--- src/rtl/bp_fe_bp_update_sched.sv ---
`default_nettype none
// ============================================================================
// Module   : bp_fe_bp_update_sched
// Brief    : In-order FIFO of branch-resolution updates feeding the single
//            predictor write port, with read-collision deferral and a bound.
// Revision : 1.0
// ============================================================================
module bp_fe_bp_update_sched #(
  parameter int bht_idx_width_p = 9,
  parameter int fifo_els_p      = 4,
  parameter int stall_limit_p   = 3
) (
  input  logic                               clk_i,
  input  logic                               reset_i,
  input  logic                               upd_v_i,
  input  logic [bht_idx_width_p-1:0]         upd_idx_i,
  input  logic                               upd_correct_i,
  output logic                               upd_ready_o,
  input  logic                               flush_i,
  input  logic                               r_v_i,
  input  logic [bht_idx_width_p-1:0]         idx_r_i,
  output logic                               w_v_o,
  output logic [bht_idx_width_p-1:0]         idx_w_o,
  output logic                               correct_o,
  output logic                               empty_o,
  output logic [$clog2(fifo_els_p+1)-1:0]    count_o
);

  localparam int PTR_W   = $clog2(fifo_els_p);
  localparam int CNT_W   = $clog2(fifo_els_p+1);
  localparam int STALL_W = $clog2(stall_limit_p+1);
  localparam logic [CNT_W-1:0]   C_FIFO_ELS    = CNT_W'(fifo_els_p);
  localparam logic [CNT_W-1:0]   C_CNT_ONE     = CNT_W'(1);
  localparam logic [STALL_W-1:0] C_STALL_LIMIT = STALL_W'(stall_limit_p);
  localparam logic [STALL_W-1:0] C_STALL_ONE   = STALL_W'(1);

  typedef enum logic [1:0] {
    S_EMPTY = 2'd0,
    S_ISSUE = 2'd1,
    S_HOLD  = 2'd2
  } state_e;

  state_e                      r_state, w_state_n;
  logic [bht_idx_width_p-1:0]  r_idx_mem     [fifo_els_p];
  logic                        r_correct_mem [fifo_els_p];
  logic [PTR_W-1:0]            r_rptr, r_wptr;
  logic [CNT_W-1:0]            r_count;
  logic                        r_empty;
  logic [STALL_W-1:0]          r_stall_cnt, w_stall_cnt_n;
  logic                        w_full, w_enq, w_deq, w_conflict, w_remain;
  logic [bht_idx_width_p-1:0]  w_head_idx;
  logic                        w_head_correct;
  logic [CNT_W-1:0]            w_count_n;

  assign w_full         = (r_count == C_FIFO_ELS);
  assign upd_ready_o    = ~w_full & ~flush_i & ~reset_i;
  assign w_enq          = upd_v_i & upd_ready_o;
  assign w_head_idx     = r_idx_mem[r_rptr];
  assign w_head_correct = r_correct_mem[r_rptr];
  assign w_conflict     = r_v_i & (idx_r_i == w_head_idx);
  // Entries still queued after the head leaves, counting this cycle's enqueue.
  assign w_remain       = (r_count != C_CNT_ONE) | w_enq;
  assign w_deq          = w_v_o;
  assign w_count_n      = r_count + CNT_W'(w_enq) - CNT_W'(w_deq);

  assign idx_w_o   = w_v_o ? w_head_idx : '0;
  assign correct_o = w_v_o ? w_head_correct : 1'b0;
  assign empty_o   = r_empty;
  assign count_o   = r_count;

  always_comb begin
    w_v_o         = 1'b0;
    w_state_n     = r_state;
    w_stall_cnt_n = r_stall_cnt;
    case (r_state)
      S_ISSUE: w_v_o = ~w_conflict & ~flush_i;
      S_HOLD:  w_v_o = (~w_conflict | (r_stall_cnt == C_STALL_LIMIT)) & ~flush_i;
      default: w_v_o = 1'b0;
    endcase

    if (flush_i) begin
      w_state_n     = S_EMPTY;
      w_stall_cnt_n = '0;
    end else begin
      case (r_state)
        S_EMPTY: begin
          if (w_enq) w_state_n = S_ISSUE;
        end
        S_ISSUE: begin
          if (w_v_o) begin
            w_state_n = w_remain ? S_ISSUE : S_EMPTY;
          end else begin
            w_state_n     = S_HOLD;
            w_stall_cnt_n = C_STALL_ONE;
          end
        end
        S_HOLD: begin
          if (w_v_o) begin
            w_state_n     = w_remain ? S_ISSUE : S_EMPTY;
            w_stall_cnt_n = '0;
          end else begin
            w_stall_cnt_n = r_stall_cnt + C_STALL_ONE;
          end
        end
        default: begin
          w_state_n     = S_EMPTY;
          w_stall_cnt_n = '0;
        end
      endcase
    end
  end

  always_ff @(posedge clk_i or posedge reset_i) begin
    if (reset_i) begin
      r_state     <= S_EMPTY;
      r_stall_cnt <= '0;
      r_rptr      <= '0;
      r_wptr      <= '0;
      r_count     <= '0;
      r_empty     <= 1'b1;
    end else begin
      r_state     <= w_state_n;
      r_stall_cnt <= w_stall_cnt_n;
      if (flush_i) begin
        r_rptr  <= '0;
        r_wptr  <= '0;
        r_count <= '0;
        r_empty <= 1'b1;
      end else begin
        if (w_enq) r_wptr <= r_wptr + PTR_W'(1);
        if (w_deq) r_rptr <= r_rptr + PTR_W'(1);
        r_count <= w_count_n;
        r_empty <= (w_count_n == '0);
      end
    end
  end

  // Payload storage needs no reset; occupancy alone decides validity.
  always_ff @(posedge clk_i) begin
    if (w_enq) begin
      r_idx_mem[r_wptr]     <= upd_idx_i;
      r_correct_mem[r_wptr] <= upd_correct_i;
    end
  end

endmodule
`default_nettype wire

--- config.mk ---
export PLATFORM = asap7
export DESIGN_NAME = bp_fe_bp_update_sched
export DESIGN_NICKNAME = d
export VERILOG_FILES = /design/src/rtl/bp_fe_bp_update_sched.sv
export SDC_FILE = /design/constraint.sdc
export NUM_CORES = 1
export LEC_CHECK = 0
export BUFFER_PORTS_ARGS = -buffer_cell BUFx2_ASAP7_75t_R
export CORE_MARGIN = 0.75
export CORE_UTILIZATION = 25
export CORNER = TC
export DETAILED_ROUTE_END_ITERATION = 12
export MAX_ROUTING_LAYER = M5
export PLACE_DENSITY = 0.43
export SLEW_MARGIN = 15
export SYNTH_ARGS = -nofsm -noshare
export SYNTH_HDL_FRONTEND = slang
export SYNTH_SLANG_ARGS = --single-unit
--- constraint.sdc ---
# times in ps, capacitances in fF
create_clock -name clk_i -period 480 [get_ports clk_i]
set_input_delay 48 -clock clk_i [delete_from_list [all_inputs] [get_ports clk_i]]
set_output_delay 48 -clock clk_i [all_outputs]
set_load 3 [all_outputs]
==> summary.txt, run 1 <==
Timing
  – Final setup fails: 12
  – Clk_skew: between 4 and 5 ps
  – Final worst slack: -15.00 ps
  – Final count of hold timing violations: 0
  – Tcrit/Tclk final: 1.031
  – Max Freq: 2020 MHz
  – Min Tclk post-route: between 400 and 500 ps
  – Worst slew pin tran: approximately 100 ps
  – RSZ-0062 raised after global routing: yes
  – Slew Viols, Final: 0
  – Rel. slew slack: 0.6720

Final layout
  – Area grow syn2layout: 19.63%
  – Share of layout cells above drive strength 1: 0.3704
  – Fin util: 0.3017
  – Ant diodes: 0
  – Non-filler cells in the finished layout: 472
  – Design Area, Final: approximately 49 µm²
  – # nets final: 402

Global route
  – Largest net degree at the start of global routing: 22
  – M3 Use GR: 0.1073
  – M4 usage: 0.01613
  – GRT Total Usage: 0.06935
  – Gr ovfl total: 0
  – GR Layer Usage M2: 0.1183
  – Grt peak-use layer: M2
  – Number of global-route vias before repair: between 2,000 and 3,000
  – First-pass GRT wire length: around 1.4 mm

Placement
  – Post-Place Cells: between 400 and 500
  – Final GP Congestion: ~0.57
  – Placed wire-length estimate: approximately 630 µm
  – DP Area: roughly 47 µm²
  – Number of buffers added on ports: 39

Floorplan
  – # IOs: 40
  – Area of the core: roughly 160 µm²
  – Rows: 47
  – Die height: between 10 and 15 µm
  – DIE WIDTH: 14.27 µm
  – Full die area: roughly 200 µm²
  – Initial core utilization: 0.2522

Clock tree
  – CTS tree: done
  – CTS Buf Count: 5
  – Clock-pin slew on the worst setup and hold paths: around 32 ps
  – Clock sink total: 52
  – Worst-Skew Late Latency: ~62 ps
  – CTS root buffer: BUFx4
  – H-tree levels: 2
  – CTS max path bufs: 2
  – Hold buffer count at CTS: 0

Detailed routing
  – DRC errors left: 0
  – M3 WL: 421 µm
  – Antenna-violating nets left: 0
  – Via count: about 2,800
  – DRT Pass-1 Iters: 2
  – Initial DRC count: 38
  – M4 wire length: 37 µm
  – DR vias/cell: a little under 6
  – M2 WL: between 300 and 400 µm
  – Final WL: 866 µm
  – Wire length per cell: about 1.8 µm

Synth
  – Sequential share of the synthesized area: 0.3976
  – Register bit total from synthesis: 52
  – Number of synthesis warnings: 1
  – Top-count cell post-synth: AO21x1
  – Ys async rst share: 0.2308
  – Yosys top cell area share: 0.2860
  – Synth area leaders: DFFHQNx1, DFFASRHQNx1, AO21x1, NOR2x1, AND2x2
  – Area leader, netlist: DFFHQNx1
  – Post-synthesis cell type count: 35
  – Cell Area, Synth: between 40 and 50 µm²
  – Synth Flop Type: DFFHQNx1
  – Most frequent cells after synthesis: AO21x1, NOR2x1, DFFHQNx1
  – Syn Inst Count: around 310
  – Post-synthesis area per instance: around 0.13 µm²

Run
  – Max Cap Viol: 0

Worst setup path
  – FF-to-FF Start: r_rptr[1]
  – Crit Path Max Fanout: 13
  – R2r endpoint: empty_o
  – WS Path Type: flip-flop to output pin
  – Critical Path AT: between 400 and 500 ps
  – Reg-to-reg slack, setup: -13 ps
  – Worst setup SP type: flip-flop
  – Critical Path RT: around 430 ps
  – CP Capture Type: output pin
  – R2R depth: 14

Run status
  – Status: finished, violations left
  – Failing checks: negative setup slack

Pwr
  – Leakage: 41.39 nW
  – Final Power: 0.4062 mW
  – Peak supply drop: around 0.0018 V
  – Pwr Density: roughly 8300 nW/µm²

Worst hold path
  – Worst min-delay path class: primary input to asynchronous set/reset pin
-- critical path: stages, from the launching register on --
cell	delay, ps
DFFASRHQNx1	83
BUFx6f	31
AND2x4	19
AO211x2	23
OA211x2	36
OR5x1	38
OR5x1	42
OA21x2	35
BUFx6f	26
AND2x2	24
BUFx2	23
-- per-layer routing --
metal,up-vias,part of all wire
M3,88,0.49
M6,0,0
M4,33,0.043
M1,1147,-
M2,1501,0.44
M7,-,0
M5,0,0.028
-- layout make-up --
type / count / area (µm²)
repair buffers: 63 / 5.336
multi-input cells: 216 / 21.74
inverters: 27 / 1.210
fillers: 790 / 112.9
tie cells: 12 / 0.5249
clock buffers: 6 / 0.5832
flip-flops and latches: 52 / 16.21
well taps: 94 / 2.741
clock inverters: 2 / 0.4374
-- worst max-delay path by stage --
stage,start,end,cells after the start
2_1_floorplan,r_rptr[0],empty_o,15
3_3_place_gp,r_rptr[1],empty_o,14
3_5_place_dp,r_rptr[1],empty_o,14
4_1_cts,r_rptr[1],idx_w_o[3],10
5_1_grt,r_rptr[1],idx_w_o[3],10
6_report,r_rptr[1],idx_w_o[8],10
-- logic make-up (layout without fill, tap and decap cells) --
kind of cell / count (synthesis) / count (layout) / share of synthesized area
buffers and inverters: 44 / 98 / 0.06972
other: 1 / 12 / 0.001073
AO/OA/AOI/OAI: 89 / 89 / 0.2235
XOR/XNOR: 12 / 12 / 0.04791
AND/OR/NAND/NOR: 114 / 114 / 0.2553
flip-flops: 52 / 52 / 0.3976
adder cells (fa/ha/maj): 1 / 1 / 0.005005
-- registers in the layout, indices dropped and copies added (netlist names) --
register / cells
count_o: 3
r_idx_mem: 36
empty_o: 1
r_stall_cnt: 2
r_rptr: 2
r_wptr: 2
r_state: 2
r_correct_mem: 4
-- power breakdown --
group	leakage, nW	total (mW)	internal (mW)	switching (mW)
sequential	10.7	0.186	0.164	0.0224
clock	0.961	0.0705	0.0242	0.0463
combinational	29.7	0.149	0.0898	0.0594
total	41.4	0.406	0.278	0.128
-- layout by cell type, fill, tap and decap left out, types with 25 or more instances in the layout --
master	instances
AND2x2	28
AO21x1	49
BUFx2	33
BUFx3	26
DFFHQNx1	40
INVx1	25
NOR2x1	48
-- what timing repair did --
action | 4_1_cts | 5_1_grt
setup buffers | 0 | 3
gates resized for setup | 3 | 10
pin swaps | 1 | 0
setup endpoints to repair | 12 | 13
-- metrics by stage --
step | worst slack (ps) | TNS, ps | hold WS, ps
4_1_cts | -17.63 | -172.8 | 1.006
2_1_floorplan | -10.84 | -10.84 | 44.94
5_1_grt | -28.11 | -302.2 | 1.533
3_5_place_dp | -9.497 | -9.497 | 70.60
3_3_place_gp | -8.493 | -8.493 | 70.72
6_report | -15.00 | -141.6 | 2.644
No activity file was read; power rests on OpenSTA's default activity.
==> run 2: changes to the inputs <==
--- a/config.mk
+++ b/config.mk
@@ -10,6 +10,7 @@
 export CORE_UTILIZATION = 25
 export CORNER = TC
 export DETAILED_ROUTE_END_ITERATION = 12
+export HOLD_SLACK_MARGIN = 15.0
 export MAX_ROUTING_LAYER = M5
 export PLACE_DENSITY = 0.43
 export SLEW_MARGIN = 15
==> constraint.sdc (replaced) <==
# times in ps, capacitances in fF
create_clock -name clk_i -period 480 [get_ports clk_i]
set_input_delay 96 -clock clk_i [delete_from_list [all_inputs] [get_ports clk_i]]
set_output_delay 96 -clock clk_i [all_outputs]
set_load 3 [all_outputs]
==> run 2 against run 1 <==
Net effect: final area increased by 3.5%; sequential power about the same; the run still ends with negative setup slack unresolved; global-route usage grew 0.30 points; die area stayed put; clock power increased by 3.4%.
==> summary.txt, run 2 (synthesis gave the netlist of run 1 again) <==
Timing
  – Max Freq: about 1900 MHz
  – Worst slew pin tran: between 100 and 150 ps
  – Final count of hold timing violations: 0
  – Final Hold Slack: ~52 ps
  – Tcrit/Tclk final: 1.101
  – RSZ-0062 raised after global routing: yes
  – Final setup fails: 14
  – Clk_skew: between 5 and 6 ps
  – Final worst slack: -48.71 ps
  – Slew Viols, Final: 0
  – Rel. slew slack: 0.6743
  – Min Tclk post-route: between 500 and 600 ps

Pwr
  – Reg power frac: 0.449
  – Pwr Density: approximately 8000 nW/µm²
  – Sw Ratio: 0.3181
  – P_int: approximately 0.28 mW
  – Leakage: approximately 47 nW
  – Clock power frac: 0.176
  – Net Switching: 0.1315 mW
  – Gate power share: 0.374
  – Peak supply drop: about 0.0018 V

Global route
  – GRT Total Usage: 0.07236
  – M3 Use GR: 0.1116
  – Number of global-route vias before repair: about 2,700
  – First-pass GRT wire length: around 1.4 mm
  – Grt peak-use layer: M2
  – Gr ovfl total: 0
  – Largest net degree at the start of global routing: 22
  – GR Layer Usage M2: 0.1253
  – M4 usage: 0.01670

Clock tree
  – Clock-pin slew on the worst setup and hold paths: about 32 ps
  – Clock sink total: 52
  – CTS max path bufs: 2
  – CTS tree: done
  – H-tree levels: 2
  – Hold buffer count at CTS: 0
  – CTS root buffer: BUFx4
  – CTS Buf Count: 5
  – Worst-Skew Late Latency: between 60 and 70 ps

Floorplan
  – Rows: 47
  – # IOs: 40
  – Full die area: 203.7 µm²
  – Die height: approximately 14 µm
  – DIE WIDTH: ~14 µm
  – Initial core utilization: 0.2522
  – Area of the core: 161.7 µm²

Worst setup path
  – Reg-to-reg slack, setup: -38 ps
  – CP Capture Type: output pin
  – Cell mode on critical path: BUFx6f
  – Critical Path RT: 384 ps
  – Slowest Stage Delay on Critical Path: 72 ps
  – Slowest cell on crit path: DFFASRHQNx1
  – Worst-path cell chain: BUFx3, BUFx6f, NAND2x1, OA211x2, AO21x2, XOR2x2, OR5x1, OA21x2, BUFx6f, AND2x4, BUFx6f
  – WS Path Type: flip-flop to output pin
  – Critical Path AT: ~430 ps
  – FF-to-FF Start: r_rptr[1]
  – R2R depth: 16
  – Crit Path Max Fanout: 8
  – Crit path capture: idx_w_o[8]
  – R2r endpoint: empty_o
  – Critical Path Start: r_rptr[1]
  – Worst setup SP type: flip-flop

Placement
  – Placed wire-length estimate: ~630 µm
  – Number of buffers added on ports: 39
  – Post-Place Cells: 460
  – Setup WS pre-CTS: -11.86 ps
  – Final GP Congestion: roughly 0.57

Detailed routing
  – Wire length per cell: 1.889 µm
  – DR vias/cell: between 5 and 6
  – Antenna-violating nets left: 0
  – Final WL: about 900 µm
  – DRC errors left: 0
  – Via count: around 2,800
  – Initial DRC count: 42
  – DRT Pass-1 Iters: 3

Final layout
  – Ant diodes: 0
  – Fill cell count: around 780
  – Combined area of the multi-input logic cells: between 20 and 25 µm²
  – Sequential Area: between 15 and 20 µm²
  – Non-filler cells in the finished layout: about 480
  – # nets final: around 410
  – Max reg flops: 36
  – Area grow syn2layout: 23.81%
  – Fin util: 0.3122
  – Biggest register: r_idx_mem
  – Share of layout cells above drive strength 1: 0.3812
  – Commonest non-fill, non-tap cells in the layout: AO21x1, NOR2x1, DFFHQNx1, BUFx2, INVx1

Run
  – Max Cap Viol: 0

Worst hold path
  – Worst min-delay path class: primary input to flip-flop

Run status
  – Failing checks: negative setup slack
  – Status: finished, violations left
run 2: what timing repair did:
action | 4_1_cts | 5_1_grt
pin swaps | 10 | 8
setup endpoints to repair | 13 | 14
cloned | 3 | 0
setup buffers | 6 | 1
gates resized for setup | 46 | 3
run 2: worst max-delay path, delay by kind of cell, from the launching register on:
family,cells,cell delay [ps]
compound gates,3,96
xor+xnor,1,30
flops,1,72
simple gates,3,80
buf+inv,4,89
run 2: worst min path at each step:
| stage | from | to | slack [ps] | cells past startpoint |
|---|---|---|---|---|
| after floorplan | r_idx_mem[1][4] | r_idx_mem[1][4] | 68 | 2 |
| after global placement | r_idx_mem[3][7] | r_idx_mem[3][7] | 71 | 2 |
| after detailed placement | r_idx_mem[3][7] | r_idx_mem[3][7] | 71 | 2 |
| after CTS | flush_i | count_o[2] | 51 | 2 |
| after global routing | upd_idx_i[3] | r_idx_mem[2][3] | 52 | 2 |
| final | flush_i | count_o[2] | 52 | 2 |
run 2: power groups by stage:
stage	clock network (mW)	registers, mW	logic, mW
final	0.0729	0.186	0.155
after global routing	0.0791	0.188	0.163
after CTS	0.0754	0.186	0.155
after detailed placement	0	0.191	0.148
after global placement	0	0.191	0.148
after floorplan	0	0.189	0.122
run 2: area by class of cell:
class                           count  share of cell area
Clock buffer                        6             0.01242
Clock inverter                      2            0.004620
Inverter                           27             0.02426
Multi-Input combinational cell    216              0.4401
Sequential cell                    52              0.3211
Tap cell                           94             0.05429
Tie cell                           12             0.01040
Timing Repair Buffer               68              0.1328
run 2: layer usage:
metal / wire length [µm] / share of wire
M7: 0 / 0
M6: 0 / 0
M5: 26 / 0.029
M4: 35 / 0.039
M3: 444 / 0.49
M2: 394 / 0.44
run 2: metrics by stage:
stage | TNS (ps) | instance area (µm²) | power (mW)
4_1_cts | -727.5 | 50.39 | 0.4159
3_5_place_dp | -49.32 | 47.08 | 0.3393
3_3_place_gp | -31.51 | 47.08 | 0.3388
6_report | -581.0 | 50.49 | 0.4135
5_1_grt | -839.3 | 50.49 | 0.4299
2_1_floorplan | -10.84 | 41.36 | 0.3105
==> run 3: changes to the inputs <==
--- a/config.mk
+++ b/config.mk
@@ -13,6 +13,7 @@
 export HOLD_SLACK_MARGIN = 15.0
 export MAX_ROUTING_LAYER = M5
 export PLACE_DENSITY = 0.43
+export SETUP_SLACK_MARGIN = 50.0
 export SLEW_MARGIN = 15
 export SYNTH_ARGS = -nofsm -noshare
 export SYNTH_HDL_FRONTEND = slang
==> run 3 against run 2 <==
Net effect: the flow still finishes with violations (negative setup slack); clock-buffer cell count rose by 2; clock power rose by 21%; power up 3.7%; clock skew is 2.0 ps lower; cell count rose by 0.84%.
==> summary.txt, run 3 (synthesis gave the netlist of run 1 again) <==
Run status
  – Status: finished, violations left
  – Failing checks: negative setup slack

Pwr
  – Leakage: 47.20 nW
  – Peak supply drop: ~0.0022 V
  – Pwr Density: between 8000 and 9000 nW/µm²
  – Final Power: ~0.43 mW

Floorplan
  – Full die area: a little over 200 µm²
  – Die height: between 10 and 15 µm
  – Rows: 47
  – Area of the core: between 150 and 200 µm²
  – # IOs: 40
  – DIE WIDTH: between 10 and 15 µm
  – Initial core utilization: 0.2522

Timing
  – Tcrit/Tclk final: 1.104
  – Max Freq: roughly 1900 MHz
  – Worst slew pin tran: between 100 and 150 ps
  – Rel. slew slack: 0.6575
  – Setup_tns: -567.6 ps
  – Final count of hold timing violations: 0
  – Clk_skew: roughly 3.8 ps
  – Slew Viols, Final: 0
  – Final worst slack: -49.95 ps
  – RSZ-0062 raised after global routing: yes
  – Final setup fails: 14
  – Min Tclk post-route: 530.0 ps

Detailed routing
  – M4 wire length: ~36 µm
  – Final WL: around 900 µm
  – Antenna-violating nets left: 0
  – M3 WL: approximately 430 µm
  – M2 WL: approximately 400 µm
  – DRC errors left: 0
  – DR vias/cell: a little under 6
  – Initial DRC count: between 50 and 60
  – Wire length per cell: between 1.5 and 2 µm
  – Via count: around 2,900
  – DRT Pass-1 Iters: 4

Final layout
  – # nets final: around 400
  – Share of layout cells above drive strength 1: 0.3876
  – Non-filler cells in the finished layout: around 480
  – Max reg flops: 36
  – Commonest non-fill, non-tap cells in the layout: AO21x1, NOR2x1, DFFHQNx1, BUFx2, BUFx3
  – Ant diodes: 0
  – Fin util: 0.3145
  – Biggest register: r_idx_mem
  – Area grow syn2layout: 24.71%

Placement
  – Number of buffers added on ports: 39
  – Post-Place Cells: around 460
  – Placed wire-length estimate: between 600 and 700 µm
  – Final GP Congestion: 0.5966

Worst hold path
  – Worst min-delay path class: primary input to flip-flop
  – Hold Path End: count_o[2]
  – Worst Hold Path Cells: 2
  – Hold Crit Start: flush_i

Clock tree
  – Hold buffer count at CTS: 0
  – CTS root buffer: BUFx4
  – CTS tree: done
  – CTS Buf Count: 5
  – CTS max path bufs: 2
  – Worst-Skew Late Latency: about 60 ps
  – Clock sink total: 52
  – Clock-pin slew on the worst setup and hold paths: between 20 and 30 ps
  – H-tree levels: 2

Global route
  – GRT Total Usage: 0.07101
  – Largest net degree at the start of global routing: 22
  – First-pass GRT wire length: roughly 1.4 mm
  – Number of global-route vias before repair: 2,618
  – Gr ovfl total: 0

Worst setup path
  – WS Path Type: flip-flop to output pin
  – FF-to-FF Start: r_rptr[1]
  – Critical Path RT: 384 ps
  – Crit Path Max Fanout: 7
  – R2R depth: 17
  – R2r endpoint: empty_o
  – Reg-to-reg slack, setup: -40 ps
  – Critical Path AT: ~430 ps
  – CP Capture Type: output pin
  – Worst setup SP type: flip-flop

Run
  – Max Cap Viol: 0
==> run 3: cell types whose count changed in the layout (fill, tap and decap cells not counted), sizes merged <==
| cell | before | now |
|---|---|---|
| BUF | 74 | 80 |
| INV | 29 | 27 |
==> run 3: area by class of cell <==
cell class / count / area, µm²
Clock buffer: 8 / 1.137
Fill cell: 783 / 110.9
Inverter: 27 / 1.225
Multi-Input combinational cell: 216 / 21.99
Sequential cell: 52 / 16.21
Tap cell: 94 / 2.741
Tie cell: 12 / 0.5249
Timing Repair Buffer: 72 / 7.028
==> run 3: power breakdown <==
part | internal [mW] | leakage, nW | switching, mW
combinational | 0.0925 | 35.0 | 0.0616
clock | 0.0455 | 1.52 | 0.0427
sequential | 0.164 | 10.7 | 0.0222
==> run 3: critical path, stage by stage, from the launching register on <==
cell and delay [ps]:
DFFASRHQNx1 77, BUFx6f 31, BUFx12f 21, NAND2x1 8, OA211x2 35, AO21x1 27, XOR2x2 30, OR4x1 42
OA21x2 33, BUFx6f 24, AND2x2 23, BUFx6f 18
==> run 3: worst max-delay path by stage <==
stage	from	to	slack, ps	cells past startpoint
6_report	r_rptr[1]	idx_w_o[6]	-50	11
5_1_grt	r_rptr[1]	idx_w_o[6]	-65	11
4_1_cts	r_rptr[1]	idx_w_o[1]	-56	10
3_5_place_dp	r_rptr[1]	empty_o	-6	15
3_3_place_gp	r_rptr[1]	empty_o	-5	15
2_1_floorplan	r_rptr[0]	empty_o	-11	15
==> run 3: metal layers <==
metal / global-route usage / vias up / share of wire
M7: - / - / 0
M5: 0.01886 / 0 / 0.036
M6: - / 0 / 0
M2: 0.1235 / 1565 / 0.44
M3: 0.1075 / 90 / 0.48
M4: 0.01593 / 31 / 0.040
M1: - / 1166 / -
==> run 3: repair_timing <==
action / 4_1_cts / 5_1_grt
pin swaps: 7 / 4
setup endpoints to repair: 14 / 14
setup buffers: 5 / 1
resized for setup: 38 / 3
gates cloned: 3 / 1
==> run 3: per-stage QoR <==
step           cell area, µm²  hold WS, ps  worst slack, ps
2_1_floorplan           41.36        68.37           -10.64
3_3_place_gp            47.34        71.57           -5.053
3_5_place_dp            47.34        71.43           -6.278
4_1_cts                 50.58        48.49           -56.11
5_1_grt                 50.86        48.61           -65.42
6_report                50.86        51.46           -49.95
